--- config.mk ---
export PLATFORM = ihp-sg13g2
export DESIGN_NAME = pdua_ctrl_unit
export DESIGN_NICKNAME = d
export VERILOG_FILES = /design/src/rtl/pdua_ctrl_pkg.sv /design/src/rtl/pdua_ctrl_decode.sv /design/src/rtl/pdua_ctrl_unit.sv
export SDC_FILE = /design/constraint.sdc
export NUM_CORES = 1
export LEC_CHECK = 0
export BUFFER_PORTS_ARGS = -buffer_cell sg13g2_buf_1
export CAP_MARGIN = 10
export CORE_AREA = 35 35 98 101
export DETAILED_ROUTE_END_ITERATION = 10
export DIE_AREA = 0 0 133 136
export PLACE_DENSITY = 0.61
export SLEW_MARGIN = 30
export SYNTH_ARGS = -nofsm -noshare
export SYNTH_HDL_FRONTEND = slang
export SYNTH_SLANG_ARGS = --single-unit
--- constraint.sdc ---
create_clock -name clk -period 1.15 [get_ports clk]
set_input_delay 0.1725 -clock clk [delete_from_list [all_inputs] [get_ports clk]]
set_output_delay 0.1725 -clock clk [all_outputs]
set_load 0.02 [all_outputs]
--- src/rtl/pdua_ctrl_pkg.sv ---
// Shared definitions for the PDUA control unit: FSM states, opcodes,
// ALU operation codes, register-bank map and the decoded-op record.
package pdua_ctrl_pkg;

  typedef enum logic [2:0] {
    S_INIT = 3'd0,
    S_F0   = 3'd1,
    S_F1   = 3'd2,
    S_F2   = 3'd3,
    S_DEC  = 3'd4,
    S_EX   = 3'd5
  } state_t;

  // Opcodes (5-bit IR field)
  localparam logic [4:0] OP_NOP     = 5'b00000;
  localparam logic [4:0] OP_MOV_ACC = 5'b00001;  // ACC <- A
  localparam logic [4:0] OP_MOV_A   = 5'b00010;  // A <- ACC
  localparam logic [4:0] OP_XOR     = 5'b00011;
  localparam logic [4:0] OP_ADD     = 5'b00100;
  localparam logic [4:0] OP_SHL     = 5'b00101;
  localparam logic [4:0] OP_JMP     = 5'b00110;
  localparam logic [4:0] OP_JZ      = 5'b00111;
  localparam logic [4:0] OP_JN      = 5'b01000;

  // ALU operation select; the second ALU operand is always ACC
  localparam logic [2:0] ALU_PASS = 3'b000;
  localparam logic [2:0] ALU_ADD  = 3'b001;
  localparam logic [2:0] ALU_INC  = 3'b010;
  localparam logic [2:0] ALU_XOR  = 3'b100;
  localparam logic [2:0] ALU_SHL  = 3'b101;

  // Register-bank map
  localparam logic [2:0] REG_PC   = 3'd0;
  localparam logic [2:0] REG_SP   = 3'd1;
  localparam logic [2:0] REG_DPTR = 3'd2;
  localparam logic [2:0] REG_A    = 3'd3;
  localparam logic [2:0] REG_ACC  = 3'd7;

  // Condition that qualifies the bank write in EX
  typedef enum logic [1:0] {
    BR_NONE = 2'd0,
    BR_Z    = 2'd1,
    BR_N    = 2'd2
  } br_t;

  typedef struct packed {
    logic       valid;
    logic [2:0] selop;
    logic [1:0] shamt;
    logic [2:0] busb;
    logic [2:0] busc;
    logic       write;
    logic       enaf;
    br_t        br;
  } dec_t;

endpackage

--- src/rtl/pdua_ctrl_decode.sv ---
// Combinational opcode decoder: opcode -> EX-cycle control record.
module pdua_ctrl_decode
  import pdua_ctrl_pkg::*;
#(
  parameter int OP_WIDTH = 5
) (
  input  logic [OP_WIDTH-1:0] i_op,
  output dec_t                o_dec
);

  // Map opcode to its execute-stage action; anything unlisted is invalid
  always_comb begin
    o_dec       = '0;
    o_dec.selop = ALU_PASS;
    o_dec.br    = BR_NONE;
    case (i_op)
      OP_WIDTH'(OP_NOP): begin
        o_dec.valid = 1'b1;
      end
      OP_WIDTH'(OP_MOV_ACC): begin
        o_dec.valid = 1'b1;
        o_dec.busb  = REG_A;
        o_dec.busc  = REG_ACC;
        o_dec.write = 1'b1;
      end
      OP_WIDTH'(OP_MOV_A): begin
        o_dec.valid = 1'b1;
        o_dec.busb  = REG_ACC;
        o_dec.busc  = REG_A;
        o_dec.write = 1'b1;
      end
      OP_WIDTH'(OP_XOR): begin
        o_dec.valid = 1'b1;
        o_dec.selop = ALU_XOR;
        o_dec.busb  = REG_A;
        o_dec.busc  = REG_ACC;
        o_dec.write = 1'b1;
        o_dec.enaf  = 1'b1;
      end
      OP_WIDTH'(OP_ADD): begin
        o_dec.valid = 1'b1;
        o_dec.selop = ALU_ADD;
        o_dec.busb  = REG_A;
        o_dec.busc  = REG_ACC;
        o_dec.write = 1'b1;
        o_dec.enaf  = 1'b1;
      end
      OP_WIDTH'(OP_SHL): begin
        o_dec.valid = 1'b1;
        o_dec.selop = ALU_SHL;
        o_dec.shamt = 2'b01;
        o_dec.busc  = REG_ACC;
        o_dec.write = 1'b1;
        o_dec.enaf  = 1'b1;
      end
      OP_WIDTH'(OP_JMP): begin
        o_dec.valid = 1'b1;
        o_dec.busb  = REG_DPTR;
        o_dec.busc  = REG_PC;
        o_dec.write = 1'b1;
      end
      OP_WIDTH'(OP_JZ): begin
        o_dec.valid = 1'b1;
        o_dec.busb  = REG_DPTR;
        o_dec.busc  = REG_PC;
        o_dec.write = 1'b1;
        o_dec.br    = BR_Z;
      end
      OP_WIDTH'(OP_JN): begin
        o_dec.valid = 1'b1;
        o_dec.busb  = REG_DPTR;
        o_dec.busc  = REG_PC;
        o_dec.write = 1'b1;
        o_dec.br    = BR_N;
      end
      default: o_dec.valid = 1'b0;
    endcase
  end

endmodule

--- src/rtl/pdua_ctrl_unit.sv ---
// PDUA hard-wired control unit: fetch / decode / execute sequencer that
// drives every datapath control input from the current state.
module pdua_ctrl_unit
  import pdua_ctrl_pkg::*;
#(
  parameter int ADDR_WIDTH = 3,
  parameter int OP_WIDTH   = 5
) (
  input  logic                  clk,
  input  logic                  rst,
  input  logic [OP_WIDTH-1:0]   out_IR,
  input  logic                  C,
  input  logic                  N,
  input  logic                  P,
  input  logic                  Z,
  output logic                  enaf,
  output logic [2:0]            selop,
  output logic [1:0]            shamt,
  output logic                  bank_wr_en,
  output logic [ADDR_WIDTH-1:0] BusB_addr,
  output logic [ADDR_WIDTH-1:0] BusC_addr,
  output logic                  sclr,
  output logic                  ir_en,
  output logic                  mar_en,
  output logic                  mdr_en,
  output logic                  mdr_alu_n,
  output logic                  wr_rdn,
  output logic                  ill_op
);

  state_t              r_state;
  logic [OP_WIDTH-1:0] r_op;
  logic [OP_WIDTH-1:0] w_dec_op;
  dec_t                w_dec;
  logic                w_take;
  logic                w_unused_flags;

  // C and P are not consumed by any current instruction
  assign w_unused_flags = C ^ P;

  // In DEC the IR is decoded directly (legality check); in EX the latched copy
  assign w_dec_op = (r_state == S_DEC) ? out_IR : r_op;

  pdua_ctrl_decode #(.OP_WIDTH(OP_WIDTH)) u_decode (
    .i_op  (w_dec_op),
    .o_dec (w_dec)
  );

  // Branch qualifier on the registered flags, sampled in EX
  always_comb begin
    case (w_dec.br)
      BR_Z:    w_take = Z;
      BR_N:    w_take = N;
      default: w_take = 1'b1;
    endcase
  end

  // State sequencing and opcode latch
  always_ff @(posedge clk) begin
    if (rst) begin
      r_state <= S_INIT;
      r_op    <= '0;
    end else begin
      case (r_state)
        S_INIT: r_state <= S_F0;
        S_F0:   r_state <= S_F1;
        S_F1:   r_state <= S_F2;
        S_F2:   r_state <= S_DEC;
        S_DEC: begin
          r_op    <= out_IR;
          r_state <= w_dec.valid ? S_EX : S_F0;
        end
        S_EX:    r_state <= S_F0;
        default: r_state <= S_INIT;
      endcase
    end
  end

  // Moore output decode; while rst is high the INIT values are forced so an
  // in-flight EX write is dropped and ill_op stays low
  always_comb begin
    enaf       = 1'b0;
    selop      = ALU_PASS;
    shamt      = 2'b00;
    bank_wr_en = 1'b0;
    BusB_addr  = '0;
    BusC_addr  = '0;
    sclr       = 1'b0;
    ir_en      = 1'b0;
    mar_en     = 1'b0;
    mdr_en     = 1'b0;
    mdr_alu_n  = 1'b0;
    wr_rdn     = 1'b0;
    ill_op     = 1'b0;
    if (rst) begin
      sclr = 1'b1;
    end else begin
      case (r_state)
        S_INIT: sclr = 1'b1;
        S_F0: begin
          BusB_addr = ADDR_WIDTH'(REG_PC);
          mar_en    = 1'b1;
        end
        S_F1: begin
          mdr_en     = 1'b1;
          BusB_addr  = ADDR_WIDTH'(REG_PC);
          BusC_addr  = ADDR_WIDTH'(REG_PC);
          selop      = ALU_INC;
          bank_wr_en = 1'b1;
        end
        S_F2: ir_en = 1'b1;
        S_DEC: ill_op = ~w_dec.valid;
        S_EX: begin
          selop      = w_dec.selop;
          shamt      = w_dec.shamt;
          BusB_addr  = ADDR_WIDTH'(w_dec.busb);
          BusC_addr  = ADDR_WIDTH'(w_dec.busc);
          bank_wr_en = w_dec.write & w_take;
          enaf       = w_dec.enaf;
        end
        default: ;
      endcase
    end
  end

endmodule

==> load_flow_metrics.sql, run 1 <==
INSERT INTO impl_metrics (metric_group, metric, value, unit) VALUES
('clocking', 'cts.path.max_buffers', '2', ''),
('floorplan', 'area_of_the_die', '18100', 'µm²'),
('yosys', 'synth_top_cell_area_share', '29.7', '%'),
('finish', 'nNetsFinal', '185', ''),
('yosys', 'avgSynthCellArea', '13.1', 'µm²'),
('yosys', 'postSynthRegisterBits', '8', ''),
('floorplan', 'tap_cells', '0', ''),
('global_route', 'first_pass_grt_wire_length', '5.76', 'mm'),
('setup_path', 'critical_path.max_fanout', '6', ''),
('clocking', 'cts_tree', 'done', ''),
('drt', 'route.vias.total', '990', ''),
('pwr', 'cellLeakagePower', '125', 'nW'),
('sta', 'number_of_pins_exceeding_their_max_slew_limit_in_the_final_report', '0', ''),
('clocking', 'clk_transition_reported_paths', '0.04', 'ns'),
('global_route', 'grt_remaining_overflow', '0', ''),
('finish', 'num_antenna_cells', '0', ''),
('yosys', 'yosys.cell_types.count', '32', ''),
('floorplan', 'die_ht', '136', 'µm'),
('clocking', 'cts_inserted_buffers', '3', ''),
('sta', 'tightestPinTransition', '0.182', 'ns'),
('sta', 'min_period', '1.38', 'ns'),
('setup_path', 'endpoint_kind', 'output port', ''),
('yosys', 'synthFlopType', 'dfrbpq_1', ''),
('drt', 'antenna_left', '0', ''),
('run_status', 'violations', 'negative setup slack', ''),
('clocking', 'clockRootBuffer', 'buf_2', ''),
('floorplan', 'std_cell_rows', '16', ''),
('sta', 'layout_worst_path_cycle_share', '120', '%'),
('setup_path', 'timing.setup.critical_path_class', 'flip-flop to output port', ''),
('global_route', 'antenna_found_initial', '0', ''),
('sta', 'clock.fmax', '723', 'MHz'),
('yosys', 'synth.largest_area_cell', 'dfrbpq_1', ''),
('finish', 'final_cell_count_no_fill', '172', ''),
('setup_path', 'start_kind', 'flip-flop', ''),
('yosys', 'synth_seq_area_share', '29.7', '%'),
('floorplan', 'boundaryPins', '31', ''),
('floorplan', 'fp.dieW', '133', 'µm'),
('placed_design', 'detailed_place_hpwl', '3.30', 'mm'),
('yosys', 'syn_inst_count', '101', ''),
('drt', 'drtPass1Iterations', '4', ''),
('sta', 'timing.clock.skew', '0.000137', 'ns'),
('global_route', 'grt_max_degree', '9', ''),
('setup_path', 'cp.arrival', '1.21', 'ns'),
('drt', 'via_per_inst', '5.76', ''),
('setup_path', 'reg2reg_setup_slack', '-0.01', 'ns'),
('drt', 'routed_wirelength', '4.14', 'mm'),
('clocking', 'cts-htree-levels', '1', ''),
('sta', 'drv_fanout', '0', ''),
('pwr', 'powerDensity', '315', 'nW/µm²'),
('setup_path', 'worst-endpoint-required', '0.98', 'ns'),
('clocking', 'post_cts_hold_buffer_count', '0', ''),
('global_route', 'via_count_of_the_first_global_routing_pass', '941', ''),
('min_path', 'hold_class', 'primary input to flip-flop', ''),
('placed_design', 'pre_cts_slack', '-0.0736', 'ns'),
('finish', 'area_delta_synth_final', '53.6', '%'),
('drt', 'post_drt_wl_per_cell', '24.1', 'µm'),
('placed_design', 'portBuffers', '25', ''),
('global_route', 'track_usage', '2.82', '%'),
('run_status', 'status', 'finished with violations', ''),
('sta', 'setup_slack_of_the_critical_path_after_layout', '-0.234', 'ns'),
('sta', 'report.final.setup_viol', '13', ''),
('drt', 'drtIter0Drc', '40', ''),
('sta', 'max-slew-margin-rel', '92.8', '%'),
('yosys', 'synth_area_leaders', 'dfrbpq_1 30%, a21oi_1 6.9%, o21ai_1 5.5%', ''),
('pwr', 'power.ir.vdd_worst', '3.25', 'mV'),
('placed_design', 'gp_congestion', '0.492', ''),
('yosys', 'yosysWarnings', '1', ''),
('floorplan', 'core', '3800', 'µm²'),
('sta', 'hold_violations', '0', ''),
('drt', 'remaining_drc_errors', '0', ''),
('run', 'maxCapViolations', '0', ''),
('clocking', 'tritoncts_num_sinks', '8', ''),
('finish', 'final_layout_size_suffix_gt1_share', '27.3', '%'),
('clocking', 'worst_skew_pair.late_latency', '0.15', 'ns'),
('placed_design', 'count_of_placed_standard_cells_including_taps', '159', ''),
('sta', 'unrepaired_setup_endpoints_after_global_routing', 'yes', ''),
('yosys', 'netlist_area', '1320', 'µm²'),
('floorplan', 'start_util', '34.7', '%');
-- path summary, 6_finish.rpt --
check             startpoint         end  cells past startpoint
setup / recovery  r_state[1]        enaf                      8
hold / removal     out_IR[4]     r_op[4]                      3
setup reg to reg  r_state[1]  r_state[2]                      9
hold reg to reg      r_op[4]     r_op[4]                      2
-- cell usage after synthesis, types with 2 or more instances --
master and n:
nand2b_1 5, or2_1 5, inv_1 5, or4_1 2, nor4_1 4, mux2_1 2, nand2_1 5, buf_1 6
buf_4 2, nor2_1 8, nor3_1 7, nand3b_1 3, a21o_1 3, or3_1 2, nand2_2 2, dfrbpq_1 8
a21oi_1 10, o21ai_1 8
-- what timing repair did --
item | CTS | global route
setup buffers | 4 | 7
resized for setup | 22 | 18
pin swaps | 10 | 11
setup endpoints to repair | 14 | 15
-- metrics by stage --
stage	TNS, ns	hold WS [ns]	power (W)	cell area [µm²]	utilization (%)
5_1_grt	-3.00	0.300	0.000666	2030	53.3
2_1_floorplan	0	0.278	0.000473	1400	-
3_3_place_gp	-0.215	0.323	0.000514	1730	45.5
4_1_cts	-2.16	0.271	0.000623	1870	49.2
3_5_place_dp	-0.556	0.324	0.000516	1730	45.5
6_report	-2.00	0.290	0.000637	2030	53.3
-- power breakdown --
part | total (W) | switching (W) | internal (W)
registers | 0.000397 | 0.00000666 | 0.000390
clock network | 0.000103 | 0.0000513 | 0.0000513
logic | 0.000138 | 0.0000777 | 0.0000602
total | 0.000637 | 0.000136 | 0.000502
-- final cells by class --
class / instances / area (µm²)
Inverter: 5 / 29.0
Timing Repair Buffer: 68 / 639
Tie cell: 11 / 79.8
Clock buffer: 3 / 27.2
Sequential cell: 8 / 394
Multi-Input combinational cell: 77 / 858
Fill cell: 214 / 1780
-- kinds of logic (layout without fill, tap and decap cells) --
| family | Yosys count | in the layout | synth area share, % |
|---|---|---|---|
| AO/OA/AOI/OAI | 24 | 24 | 18.3 |
| buffers and inverters | 14 | 76 | 9.35 |
| flip-flops | 8 | 8 | 29.7 |
| multiplexers | 3 | 3 | 4.26 |
| other | 2 | 11 | 1.10 |
| AND/OR/NAND/NOR | 50 | 50 | 37.3 |
-- flip-flops by register name, indices dropped and copies added (netlist names) --
name     flops
r_op         5
r_state      3
-- layout by cell type, fill, tap and decap left out, drive strengths merged --
| cell type | instances |
|---|---|
| and2 | 1 |
| nor2b | 2 |
| buf | 71 |
| or4 | 2 |
| dfrbpq | 8 |
| nand3b | 3 |
| tiehi | 8 |
| a21oi | 11 |
| a21o | 3 |
| nand4 | 1 |
| o21ai | 8 |
| nor2 | 8 |
| nand3 | 1 |
| nand2 | 7 |
| nor4 | 5 |
| and3 | 1 |
| nor3 | 7 |
| a221oi | 1 |
| or3 | 2 |
| inv | 5 |
| nand2b | 5 |
| or2 | 5 |
| mux2 | 3 |
| a22oi | 1 |
| tielo | 3 |
-- layer usage --
metal   wire, µm  GRT usage, %
Metal5         0             0
Metal3      1690          4.20
Metal2      2170          7.48
Metal4       277             0
-- critical path: stages (launching register included) --
cell and delay [ns]:
dfrbpq_1 0.18, buf_2 0.08, nor2b_2 0.10, nand2_2 0.12, buf_1 0.11, mux2_2 0.17
nand2_2 0.08, o21ai_1 0.10, buf_2 0.12
Power figures use the tool's default switching activity.
==> run 2, diff against run 1 <==
--- a/config.mk
+++ b/config.mk
@@ -15,3 +15,4 @@
 export SYNTH_ARGS = -nofsm -noshare
 export SYNTH_HDL_FRONTEND = slang
 export SYNTH_SLANG_ARGS = --single-unit
+export TNS_END_PERCENT = 50
==> run 2 against run 1 <==
Effect of this change: the run still ends with negative setup slack unresolved; clock-buffer cell count unchanged; sequential cell count unchanged; clock skew barely moved; final cell count is 4.1% higher; combinational power about the same; design area up 0.54%; setup slack got worse by 0.0014 ns; critical path depth unchanged; via count is 2.7% higher.
==> load_flow_metrics.sql, run 2 (synthesis results as in run 1) <==
INSERT INTO impl_metrics (metric_group, metric, value, unit) VALUES
('run_status', 'status', 'finished with violations', ''),
('run_status', 'violations', 'negative setup slack', ''),
('setup_path', 'reg2reg_setup_slack', '-0.19', 'ns'),
('pwr', 'switching_power', '0.000139', 'W'),
('drt', 'metal4_length', '266', 'µm'),
('setup_path', 'cell_breakdown_of_the_critical_path', 'buf_1 -> nor2b_2 -> nand2_2 -> buf_1 -> nor4_1 -> or3_1 -> a22oi_1 -> buf_2', ''),
('clocking', 'cts_inserted_buffers', '3', ''),
('drt', 'detailroute.wirelength.metal3', '1.73', 'mm'),
('setup_path', 'critical_path.n_buffers_inverters', '3', ''),
('floorplan', 'area_of_the_die', '18100', 'µm²'),
('setup_path', 'crit_slowest_cell', 'dfrbpq_2', ''),
('setup_path', 'endpoint_kind', 'output port', ''),
('floorplan', 'core', '3800', 'µm²'),
('setup_path', 'max_stage_delay', '0.19', 'ns'),
('setup_path', 'worstSetupEndpoint', 'bank_wr_en', ''),
('pwr', 'power.share.sequential', '62.1', '%'),
('setup_path', 'path_delay_family', 'simple AND/OR/NAND/NOR gates', ''),
('finish', 'max_ffs_per_register', '5', ''),
('global_route', 'antenna_found_initial', '0', ''),
('placed_design', 'portBuffers', '25', ''),
('setup_path', 'cp.depth', '8', ''),
('clocking', 'tritoncts_num_sinks', '8', ''),
('floorplan', 'start_util', '34.7', '%'),
('setup_path', 'path_common_cell', 'buf_1', ''),
('setup_path', 'cp.arrival', '1.21', 'ns'),
('drt', 'route.vias.total', '1017', ''),
('global_route', 'grt_remaining_overflow', '0', ''),
('setup_path', 'rr_endpoint', 'r_op[2]', ''),
('setup_path', 'regToRegStartpoint', 'r_state[1]', ''),
('setup_path', 'critical_path.max_fanout', '7', ''),
('finish', 'largest_register', 'r_op', ''),
('sta', 'hold_violations', '0', ''),
('clocking', 'clk_transition_reported_paths', '0.04', 'ns'),
('pwr', 'p_sw_share', '21.7', '%'),
('sta', 'tightestPinTransition', '0.191', 'ns'),
('finish', 'final_cell_count_no_fill', '179', ''),
('global_route', 'via_count_of_the_first_global_routing_pass', '931', ''),
('floorplan', 'std_cell_rows', '16', ''),
('finish', 'num_antenna_cells', '0', ''),
('drt', 'drtIter0Drc', '32', ''),
('global_route', 'grt_max_degree', '8', ''),
('drt', 'drtPass1Iterations', '4', ''),
('sta', 'fin_worst_hold_slack', '0.271', 'ns'),
('pwr', 'cellLeakagePower', '119', 'nW'),
('clocking', 'clockRootBuffer', 'buf_2', ''),
('finish', 'fillers', '235', ''),
('sta', 'clock.fmax', '722', 'MHz'),
('sta', 'number_of_pins_exceeding_their_max_slew_limit_in_the_final_report', '0', ''),
('floorplan', 'boundaryPins', '31', ''),
('drt', 'remaining_drc_errors', '0', ''),
('sta', 'report.final.setup_viol', '12', ''),
('sta', 'setup_slack_of_the_critical_path_after_layout', '-0.235', 'ns'),
('global_route', 'first_pass_grt_wire_length', '5.90', 'mm'),
('global_route', 'track_usage', '2.94', '%'),
('clocking', 'cts-htree-levels', '1', ''),
('pwr', 'power.ir.vdd_worst', '3.26', 'mV'),
('finish', 'layout.cells.most_common', 'buf_1', ''),
('sta', 'timing.clock.skew', '0.000227', 'ns'),
('clocking', 'cts_tree', 'done', ''),
('pwr', 'powerDensity', '314', 'nW/µm²'),
('drt', 'post_drt_wl_per_cell', '24.5', 'µm'),
('placed_design', 'pre_cts_slack', '-0.135', 'ns'),
('placed_design', 'gp_congestion', '0.497', ''),
('floorplan', 'die_ht', '136', 'µm'),
('setup_path', 'critical_path.startpoint', 'r_state[1]', ''),
('setup_path', 'timing.setup.critical_path_class', 'flip-flop to output port', ''),
('drt', 'via_per_inst', '5.68', ''),
('drt', 'antenna_left', '0', ''),
('pwr', 'share_of_power_burned_in_the_clock_network', '16.5', '%'),
('drt', 'detail_route.wirelength.metal2', '2.39', 'mm'),
('floorplan', 'fp.dieW', '133', 'µm'),
('pwr', 'design_internal_power', '0.000501', 'W'),
('drt', 'routed_wirelength', '4.39', 'mm'),
('sta', 'layout_worst_path_cycle_share', '120', '%'),
('min_path', 'hold_class', 'primary input to flip-flop', ''),
('sta', 'min_period', '1.39', 'ns'),
('clocking', 'post_cts_hold_buffer_count', '0', ''),
('placed_design', 'count_of_placed_standard_cells_including_taps', '160', ''),
('sta', 'drv_fanout', '0', ''),
('sta', 'max-slew-margin-rel', '92.4', '%'),
('finish', 'reg_top3', 'r_op (5), r_state (3)', ''),
('floorplan', 'tap_cells', '0', ''),
('finish', 'final_layout_size_suffix_gt1_share', '25.1', '%'),
('pwr', 'pwr-share-comb', '21.4', '%'),
('clocking', 'cts.path.max_buffers', '2', ''),
('run', 'maxCapViolations', '0', ''),
('finish', 'nNetsFinal', '192', ''),
('finish', 'area_delta_synth_final', '54.5', '%'),
('setup_path', 'start_kind', 'flip-flop', ''),
('placed_design', 'detailed_place_hpwl', '3.35', 'mm'),
('finish', 'layout.cells.most_common_list', '52 x buf_1, 21 x buf_2, 8 x o21ai_1, 8 x a21oi_1, 8 x tiehi', ''),
('setup_path', 'worst-r2r-cell-count', '13', ''),
('sta', 'unrepaired_setup_endpoints_after_global_routing', 'yes', ''),
('finish', 'final_core_util', '53.6', '%'),
('clocking', 'worst_skew_pair.late_latency', '0.15', 'ns'),
('setup_path', 'worst-endpoint-required', '0.98', 'ns'),
('pwr', 'post-layout-total-power', '0.000640', 'W');
run 2: repair_timing:
item / 4_1_cts / 5_1_grt
pin swaps: 9 / 10
setup endpoints to repair: 14 / 16
resized for setup: 21 / 15
setup buffers: 11 / 5
run 2: worst register-to-register path: cells and delay by family, from the launching register on:
family | cells | stage delay (ns)
buf+inv | 10 | 0.74
flops | 1 | 0.19
compound gates | 2 | 0.16
simple gates | 1 | 0.14
run 2: worst min-delay path by stage:
stage / depth (start not counted) / end / slack (ns) / startpoint
after floorplan: 2 / r_op[4] / 0.28 / out_IR[4]
after global placement: 2 / r_op[4] / 0.32 / r_op[4]
after detailed placement: 2 / r_op[4] / 0.32 / r_op[4]
after CTS: 3 / r_op[4] / 0.26 / out_IR[4]
after global routing: 3 / r_op[4] / 0.27 / out_IR[4]
final: 3 / r_op[4] / 0.27 / out_IR[4]
run 2: routing by layer:
metal	vias up	part of all wire [%]	track usage (%)
Metal3	37	39	4.22
Metal1	504	-	-
Metal2	476	55	8.01
Metal4	0	6.1	0
Metal5	-	0	0
run 2: cell type report:
cell class                 count  area, µm²  share of cell area, %
clock buffer                   3       27.2                   1.34
multi-input combinational     77        858                   42.1
tie                           11       79.8                   3.92
sequential                     8        396                   19.4
inverter                       5       27.2                   1.34
timing repair buffer          75        650                   31.9
run 2: power groups by stage:
stage               Combinational [W]  Clock, W  Sequential (W)
global placement             0.000113         0        0.000401
detailed placement           0.000116         0        0.000401
finish                       0.000137  0.000105        0.000398
global route                 0.000149  0.000121        0.000398
CTS                          0.000125  0.000108        0.000397
floorplan                   0.0000726         0        0.000400
run 2: per-stage QoR:
step | area (µm²) | setup TNS (ns)
floorplan | 1400 | -0.0156
global placement | 1740 | -0.720
detailed placement | 1740 | -0.988
CTS | 1930 | -2.43
global route | 2040 | -3.56
finish | 2040 | -2.42
